**config.mk**
```make
export PLATFORM = ihp-sg13g2
export DESIGN_NAME = mod_inverse
export DESIGN_NICKNAME = d
export VERILOG_FILES = /design/src/rtl/mod_inverse.sv
export SDC_FILE = /design/constraint.sdc
export NUM_CORES = 1
export LEC_CHECK = 0
export BUFFER_PORTS_ARGS = -buffer_cell sg13g2_buf_2
export CORE_ASPECT_RATIO = 1.75
export CORE_MARGIN = 25
export CORE_UTILIZATION = 55
export DETAILED_ROUTE_END_ITERATION = 8
export PLACE_DENSITY = 0.79
export SYNTH_ARGS = -nofsm -noshare
export SYNTH_HDL_FRONTEND = slang
export SYNTH_SLANG_ARGS = --single-unit
export TNS_END_PERCENT = 10
```
**constraint.sdc**
```tcl
create_clock -name i_clk -period 3.1 [get_ports i_clk]
set_input_delay 0.62 -clock i_clk [delete_from_list [all_inputs] [get_ports i_clk]]
set_output_delay 0.62 -clock i_clk [all_outputs]
set_load 0.1 [all_outputs]
```
**src/rtl/mod_inverse.sv**
```systemverilog
// mod_inverse: sequential modular inverter, inverse = a^-1 mod P.
// Binary extended Euclid using only shifts, compares and add/sub, so no
// multiplier is needed. One state visit per clock. P must be odd and > 2.
module mod_inverse #(
  parameter int                WIDTH = 16,
  parameter logic [WIDTH-1:0]  P     = 16'd65521
) (
  input  logic             i_clk,
  input  logic             i_reset,
  input  logic             i_start,
  input  logic [WIDTH-1:0] i_a,
  output logic             o_busy,
  output logic             o_done,
  output logic             o_error,
  output logic [WIDTH-1:0] o_inverse
);

  // Explicit encoding keeps the state register easy to read in waveforms.
  typedef enum logic [2:0] {
    S_IDLE    = 3'd0,
    S_LOAD    = 3'd1,
    S_HALVE_U = 3'd2,
    S_HALVE_V = 3'd3,
    S_SUB     = 3'd4,
    S_DONE    = 3'd5
  } state_t;

  // x1/x2 carry one guard bit so that x+P never overflows before the shift.
  localparam logic [WIDTH:0]   PX   = {1'b0, P};
  localparam logic [WIDTH-1:0] ONE  = {{(WIDTH-1){1'b0}}, 1'b1};
  localparam logic [WIDTH:0]   ONEX = {{WIDTH{1'b0}}, 1'b1};

  state_t           r_state, w_state_nxt;
  logic [WIDTH-1:0] r_a, w_a_nxt;
  logic [WIDTH-1:0] r_u, w_u_nxt;
  logic [WIDTH-1:0] r_v, w_v_nxt;
  logic [WIDTH:0]   r_x1, w_x1_nxt;
  logic [WIDTH:0]   r_x2, w_x2_nxt;
  logic             r_error, w_error_nxt;
  logic [WIDTH-1:0] r_inverse, w_inverse_nxt;

  // x/2 mod P: an odd x is made even by adding P (P odd) before halving.
  function automatic logic [WIDTH:0] halve_mod(input logic [WIDTH:0] x);
    logic [WIDTH:0] s;
    s = x[0] ? (x + PX) : x;
    return s >> 1;
  endfunction

  // (x - y) mod P for x, y already reduced; x+P fits in WIDTH+1 bits.
  function automatic logic [WIDTH:0] sub_mod(input logic [WIDTH:0] x,
                                             input logic [WIDTH:0] y);
    return (x >= y) ? (x - y) : (x + PX - y);
  endfunction

  // Next-state and datapath update; every target defaults to its register.
  always_comb begin
    w_state_nxt   = r_state;
    w_a_nxt       = r_a;
    w_u_nxt       = r_u;
    w_v_nxt       = r_v;
    w_x1_nxt      = r_x1;
    w_x2_nxt      = r_x2;
    w_error_nxt   = r_error;
    w_inverse_nxt = r_inverse;
    unique case (r_state)
      S_IDLE: begin
        if (i_start) begin
          w_state_nxt   = S_LOAD;
          w_a_nxt       = i_a;
          w_error_nxt   = 1'b0;
          w_inverse_nxt = '0;
        end
      end
      S_LOAD: begin
        if ((r_a == '0) || (r_a >= P)) begin
          // No inverse exists for 0 or an unreduced operand.
          w_state_nxt   = S_DONE;
          w_error_nxt   = 1'b1;
          w_inverse_nxt = '0;
        end else begin
          w_state_nxt = S_HALVE_U;
          w_u_nxt     = r_a;
          w_v_nxt     = P;
          w_x1_nxt    = ONEX;
          w_x2_nxt    = '0;
        end
      end
      S_HALVE_U: begin
        if ((r_u == ONE) || (r_v == ONE)) begin
          w_state_nxt   = S_DONE;
          w_inverse_nxt = (r_u == ONE) ? r_x1[WIDTH-1:0] : r_x2[WIDTH-1:0];
        end else if (!r_u[0]) begin
          w_u_nxt  = r_u >> 1;
          w_x1_nxt = halve_mod(r_x1);
        end else begin
          w_state_nxt = S_HALVE_V;
        end
      end
      S_HALVE_V: begin
        if (!r_v[0]) begin
          w_v_nxt  = r_v >> 1;
          w_x2_nxt = halve_mod(r_x2);
        end else begin
          w_state_nxt = S_SUB;
        end
      end
      S_SUB: begin
        // Both u and v are odd here, so the difference is even and the
        // next HALVE_U pass makes progress.
        if (r_u >= r_v) begin
          w_u_nxt  = r_u - r_v;
          w_x1_nxt = sub_mod(r_x1, r_x2);
        end else begin
          w_v_nxt  = r_v - r_u;
          w_x2_nxt = sub_mod(r_x2, r_x1);
        end
        w_state_nxt = S_HALVE_U;
      end
      S_DONE: begin
        // Result holds until a new request; a restart clears it.
        if (i_start) begin
          w_state_nxt   = S_LOAD;
          w_a_nxt       = i_a;
          w_error_nxt   = 1'b0;
          w_inverse_nxt = '0;
        end
      end
      default: begin
        w_state_nxt = S_IDLE;
      end
    endcase
  end

  // State and datapath registers; reset wipes everything immediately.
  always_ff @(posedge i_clk or posedge i_reset) begin
    if (i_reset) begin
      r_state   <= S_IDLE;
      r_a       <= '0;
      r_u       <= '0;
      r_v       <= '0;
      r_x1      <= '0;
      r_x2      <= '0;
      r_error   <= 1'b0;
      r_inverse <= '0;
    end else begin
      r_state   <= w_state_nxt;
      r_a       <= w_a_nxt;
      r_u       <= w_u_nxt;
      r_v       <= w_v_nxt;
      r_x1      <= w_x1_nxt;
      r_x2      <= w_x2_nxt;
      r_error   <= w_error_nxt;
      r_inverse <= w_inverse_nxt;
    end
  end

  // Status decodes straight from the state so reset clears them at once.
  assign o_busy    = (r_state == S_LOAD)    || (r_state == S_HALVE_U) ||
                     (r_state == S_HALVE_V) || (r_state == S_SUB);
  assign o_done    = (r_state == S_DONE);
  assign o_error   = r_error;
  assign o_inverse = r_inverse;

  // Coefficients must stay reduced modulo P after every update.
  a_x_reduced: assert property (@(posedge i_clk) disable iff (i_reset)
                                (r_x1 < PX) && (r_x2 < PX));

endmodule

```
==> run metrics, run 1 <==
DR vias 13900; Root Driver buf_8; # setup viols final 27; kind of critical path register to register; failing checks fanout limit, setup timing; Post-DP HPWL 42100 µm; First-pass DRT Iterations 5; Antenna Cells 0; total gr overflow 0; largest net degree at the start of global routing 17; die extent in y 304 µm; # port buffers 37; Syn Inst Count 1704; area grow syn2layout 12.0%; number of global-route vias before repair 12300; core area 36000 µm²; FF-to-FF Start r_x2[2]; synthesized area per cell 11.9 µm²; distinct cell type count after synthesis 37; DRC viols 0; Initial DRC Count 1640; hold path cells 2; RSZ-0062 raised after global routing yes; combinational family with the most area after synthesis simple AND/OR/NAND/NOR gates; die footprint 59400 µm²; # nets final 1927; cells on worst reg2reg path 24; XOR/XNOR Fraction of Synth Area 5.58%; tap cell instance count 0; Final ANT Viol Nets 0; outcome finished with violations; Initial Util 56.3%; Final Hold Viols 0; max_slew headroom 81.1%; clock sink count 102; Post-CTS Hold Buffers 0; Worst Path Arrival 3.58 ns; clk buf depth 2; dpl ws -0.261 ns; CTS tree done; HP Start o_inverse[7]; worst slew pin tran 0.474 ns; gpl congestion 0.529; setup slack, reg-to-reg -0.31 ns; critical path peak fanout 7; CP required 3.27 ns; Top Ports 38; Filler cells 1964; Reg-to-Reg End r_x2[15]; Mapped Area 20300 µm²; max_cap viols 0; mux contribution to synthesized area 4.20%; die width 195 µm; FP Rows 66; Critical Path End Type register; WHS Endpoint o_inverse[7]; WL/cell 28.3 µm; Max Clock Freq 0.294 GHz; crit path time final 3.41 ns; H-tree depth 4; syn_nets 1723; Detailed Route WL 54300 µm; fraction of layout cells with a size suffix above 1 8.51%; Final Slew Violations 0; Compound-Gate Fraction of Synth Area 23.6%; first-pass GRT wire length 83600 µm; Max Clock Skew 0.00992 ns; startpoint types register; #FFs+latches synth 102; Synth warnings 1; final setup margin -0.305 ns; vias per cell 7.27; initial antenna violation count 0; Num CTS Buffers 17; simple-gate share of the synthesized area 30.3%; max-fanout violation count 1; worst hold path class register to register; Clk Latency, worst-skew pair 0.31 ns; Final period util 110%; Total GRT Usage 11.9%; sequential element share of the synthesized area 24.6%; Clock transition at path regs 0.03 ns
[critical path: stages, from the launching register on]
cell and delay [ns]:
dfrbpq_2 0.21, buf_1 0.09, nand2b_1 0.08, o21ai_1 0.10, a22oi_1 0.18, a21o_1 0.18, a21oi_2 0.07, a221oi_1 0.36
o21ai_1 0.14, and4_1 0.13, a22oi_1 0.09, o21ai_1 0.15, buf_2 0.14, a21oi_1 0.08, a221oi_1 0.05, buf_2 0.12
buf_1 0.08, nand3_1 0.05, nand4_1 0.23, buf_1 0.13, buf_1 0.07, and3_1 0.07, or4_1 0.21, o21ai_1 0.11
nand4_1 0.12
[flip-flops by register name, summed over array words and instances (netlist names)]
name,count
o_error,1
o_inverse,16
r_a,16
r_state,3
r_u,16
r_v,16
r_x1,17
r_x2,17
[cells by family after synthesis]
logic type                after synthesis
AOI/OAI and AO/OA                     474
DFF                                   102
xor gates and xnor gates               78
buffers and inverters                 305
and+or+nand+nor                       698
muxes                                  47
[through the flow]
step	cells	hold WS, ns	area [µm²]	TNS (ns)	util (%)
2_1_floorplan	1704	0.309	20300	0	-
3_3_place_gp	1845	0.286	21300	-0.247	59.1
3_5_place_dp	1845	0.290	21300	-0.767	59.1
4_1_cts	1891	0.301	22400	-0.826	62.1
5_1_grt	1916	0.308	22700	-10.83	63.1
6_report	1916	0.295	22700	-4.02	63.1
[cell usage in the layout, fill, tap and decap left out, types with 2 or more instances in the layout]
master,count
a22oi_1,44
nor4_2,4
nand2_2,7
xnor2_1,68
mux2_1,47
or3_1,7
and2_2,2
nand2b_1,39
buf_8,13
xor2_1,10
a21o_1,27
a21oi_1,101
nor4_1,22
nand2_1,155
nor2b_1,23
or4_1,11
and2_1,34
nor2b_2,6
nand3b_1,18
buf_1,312
dfrbpq_2,4
nor2_1,157
nor3_1,61
and3_1,12
dfrbpq_1,98
inv_1,88
a21oi_2,14
nand4_1,32
inv_2,2
nand3_1,74
buf_4,6
o21ai_1,232
buf_2,79
buf_16,17
a221oi_1,56
or2_1,14
nor3_2,6
and4_1,11
[worst max path at each step]
| stage | slack [ns] | start | end |
|---|---|---|---|
| 2_1_floorplan | 0.007 | r_x2[2] | r_x2[16] |
| 3_3_place_gp | -0.13 | r_x2[2] | r_x2[15] |
| 3_5_place_dp | -0.26 | r_x2[2] | r_x2[15] |
| 4_1_cts | -0.09 | r_x2[1] | r_x2[16] |
| 5_1_grt | -0.51 | r_x2[2] | r_x2[15] |
| 6_report | -0.31 | r_x2[2] | r_x2[15] |
[metal layers]
| metal | GRT usage (%) | up-vias | routed length [µm] |
|---|---|---|---|
| Metal1 | - | 6405 | - |
| Metal2 | 33.2 | 6255 | 25700 |
| Metal3 | 13.7 | 1242 | 18300 |
| Metal4 | 3.31 | 26 | 10000 |
| Metal5 | 0 | - | 144 |
[synthesized netlist by cell type, drive strengths merged]
cell / instances / area share [%]
o21ai: 232 / 10
buf: 225 / 9.6
nand2: 162 / 5.8
nor2: 158 / 5.6
a21oi: 115 / 5.2
dfrbpq: 102 / 25
inv: 80 / 2.2
nand3: 74 / 3.3
xnor2: 68 / 4.9
nor3: 67 / 3.1
a221oi: 56 / 4.0
mux2: 47 / 4.2
a22oi: 44 / 2.4
nand2b: 40 / 1.8
and2: 36 / 1.6
nand4: 32 / 1.7
nor2b: 29 / 1.3
a21o: 27 / 1.7
nor4: 26 / 1.4
nand3b: 18 / 1.1
or2: 14 / 0.63
and3: 13 / 0.81
and4: 11 / 0.79
or4: 11 / 0.79
xor2: 10 / 0.71
or3: 7 / 0.44
[area by class of cell]
class	count	area (µm²)	share of cell area (%)
clock inverters	10	54.4	0.239
repair buffers	410	3400	14.9
multi-input cells	1297	13100	57.6
clock buffers	17	749	3.29
inverters	80	439	1.93
flip-flops and latches	102	5000	22.0
[timing repair]
item,CTS,global route
pin swaps,45,47
setup endpoints to repair,33,66
resized for setup,29,37
setup buffers,19,25
Power of run 1 is not shown: default switching activity piles up to over one toggle a cycle in this logic, so the estimate is an artifact.
==> run 2: changes to the inputs <==
--- a/config.mk
+++ b/config.mk
@@ -10,7 +10,7 @@
 export CORE_MARGIN = 25
 export CORE_UTILIZATION = 55
 export DETAILED_ROUTE_END_ITERATION = 8
-export PLACE_DENSITY = 0.79
+export PLACE_DENSITY = 0.76
 export SYNTH_ARGS = -nofsm -noshare
 export SYNTH_HDL_FRONTEND = slang
 export SYNTH_SLANG_ARGS = --single-unit
==> constraint.sdc (replaced) <==
create_clock -name i_clk -period 4.3 [get_ports i_clk]
set_input_delay 0.86 -clock i_clk [delete_from_list [all_inputs] [get_ports i_clk]]
set_output_delay 0.86 -clock i_clk [all_outputs]
set_load 0.1 [all_outputs]
==> run 2 against run 1 <==
Effect of this change:
- the run ends with fanout limit unresolved
- critical path depth is 4 lower
- cell count decreased by 10%
- setup slack better by 0.71 ns
- sequential share of layout area grew 2.0 points
- via count shrank 8.2%
- core utilization shrank 5.3 points
- fmax is 13% lower
- clock skew down 0.0016 ns
- critical endpoint unchanged
==> run metrics, run 2 (synthesis results as in run 1) <==
CTS tree done; Clock transition at path regs 0.03 ns (about the same); Final Slew Violations 0 (unchanged); area grow syn2layout 2.64%; failing checks fanout limit; Initial DRC Count 1515 (-7.6%); critical path's largest stage delay 0.36 ns (about the same); most frequent cells in the layout o21ai_1 (232), buf_1 (173), nand2_1 (162), nor2_1 (158), a21oi_1 (113); Root Driver buf_8; # nets final 1736 (-9.9%); clk buf depth 2 (unchanged); core area 36000 µm² (unchanged); startpoint types register; tap cell instance count 0 (unchanged); Reg-to-Reg End r_x2[15]; Max Clock Freq 0.257 GHz (-13%); cells on worst reg2reg path 20 (-17%); WL/cell 29.4 µm (+3.6%); hold path cells 2 (unchanged); die footprint 59400 µm² (unchanged); First-pass DRT Iterations 5 (unchanged); FP Rows 66 (unchanged); Worst path top cell family by delay compound AO/OA/AOI/OAI gates; largest registers r_x1: 17 flops, r_x2: 17 flops; CP required 4.47 ns (+1.20 ns); # port buffers 37 (unchanged); worst slew pin tran 0.519 ns (+0.0458 ns); RSZ-0062 raised after global routing no; Max stage delay cell, worst path a221oi_1; CP cell instances buf_1, nor2_1, o21ai_1, a21oi_1, or4_1, a21oi_2, a221oi_1, or4_1, a21oi_2, nand4_1, a221oi_1, buf_2, a22oi_1, nor2b_1, a22oi_1, a221oi_1, a21oi_1, or4_1, o21ai_1, nand4_1; FF-to-FF Start r_x1[2]; DRC viols 0 (unchanged); Total GRT Usage 11.2% (-0.67 points); clock sink count 102 (unchanged); Filler cells 2131 (+8.5%); largest net degree at the start of global routing 17 (unchanged); # setup viols final 0 (-100%); Top Ports 38 (unchanged); max_cap viols 0 (unchanged); worst hold path class register to register; Worst Path Arrival 4.06 ns (+0.48 ns); crit path time final 3.89 ns (+0.488 ns); Initial Util 56.3% (unchanged); Worst Path Buf+Inv 2 (-4); fraction of layout cells with a size suffix above 1 4.29% (-4.2 points); Antenna Cells 0 (unchanged); DR vias 12800 (-8.2%); critical path peak fanout 8 (+1); Final period util 90.5% (-19 points); die extent in y 304 µm (unchanged); HP Start o_inverse[11]; Clk Latency, worst-skew pair 0.31 ns (about the same); outcome finished with violations; max-fanout violation count 1 (unchanged); Final ANT Viol Nets 0 (unchanged); kind of critical path register to register; Num CTS Buffers 17 (unchanged); number of global-route vias before repair 11300 (-8.1%); Critical Path End Type register; total gr overflow 0 (unchanged); setup tns final 0 ns (+4.02 ns); Max Clock Skew 0.00836 ns (-0.00156 ns); H-tree depth 4 (unchanged); Final Hold Viols 0 (unchanged); CTS resizes 0 (-100%); CP startpoint r_x1[2]; max_slew headroom 79.3% (-1.8 points); setup slack, reg-to-reg 0.41 ns (+0.71 ns); Detailed Route WL 50600 µm (-6.7%); vias per cell 7.41 (+1.9%); die width 195 µm (unchanged); Post-DP HPWL 40900 µm (-3.0%); first-pass GRT wire length 78100 µm (-6.5%); gpl congestion 0.519 (-1.9%); initial antenna violation count 0 (unchanged); WHS Endpoint o_inverse[11]; most common cell after layout, fill and taps aside o21ai_1
==> run 2: changes by cell type in the layout (fill, tap and decap cells not counted), sizes merged <==
cell	change
buf	-191
==> run 2: timing repair <==
action | in CTS | in global routing
setup buffers | 0 | 5
endpoints found under the setup margin | 0 | 3
hold buffers | 0 | 0
==> run 2: through the flow <==
stage               setup WS (ns)  instances  utilization, %  area, µm²  hold slack, ns
finish                      0.407       1725            57.8      20800           0.296
global route               0.0645       1725            57.8      20800           0.313
CTS                         0.279       1720            57.7      20800           0.301
detailed placement          0.311       1693            55.5      20000           0.291
global placement            0.477       1693            55.5      20000           0.288
floorplan                    1.18       1704               -      20300           0.309
==> run 2: tightest hold or removal path, delay by kind of cell (launching register included) <==
family | cells | cell delay (ns)
compound gates | 1 | 0.05
buf+inv | 1 | 0.04
flops | 1 | 0.17
==> run 2: area by class of cell <==
type | instances | area [µm²] | area share, %
sequential | 102 | 5000 | 24.0
multi-input combinational | 1297 | 12900 | 62.0
clock buffer | 17 | 749 | 3.60
clock inverter | 10 | 54.4 | 0.261
timing repair buffer | 219 | 1670 | 8.03
inverter | 80 | 439 | 2.11
==> run 2: how the worst max path moves through the flow <==
stage,endpoint,cells after the start
4_1_cts,r_x2[15],19
5_1_grt,r_x1[14],19
3_3_place_gp,r_x2[16],19
6_report,r_x2[15],20
3_5_place_dp,r_x2[15],19
2_1_floorplan,r_x2[16],25
==> run 2: routing by layer <==
| layer | vias up | track usage, % | wire length [µm] | share of wire [%] |
|---|---|---|---|---|
| Metal1 | 6013 | - | - | - |
| Metal5 | - | 0 | 47 | 0.093 |
| Metal3 | 984 | 13.1 | 17500 | 35 |
| Metal2 | 5769 | 30.9 | 24400 | 48 |
| Metal4 | 18 | 3.21 | 8710 | 17 |
Power of run 2 is left out for the same reason.
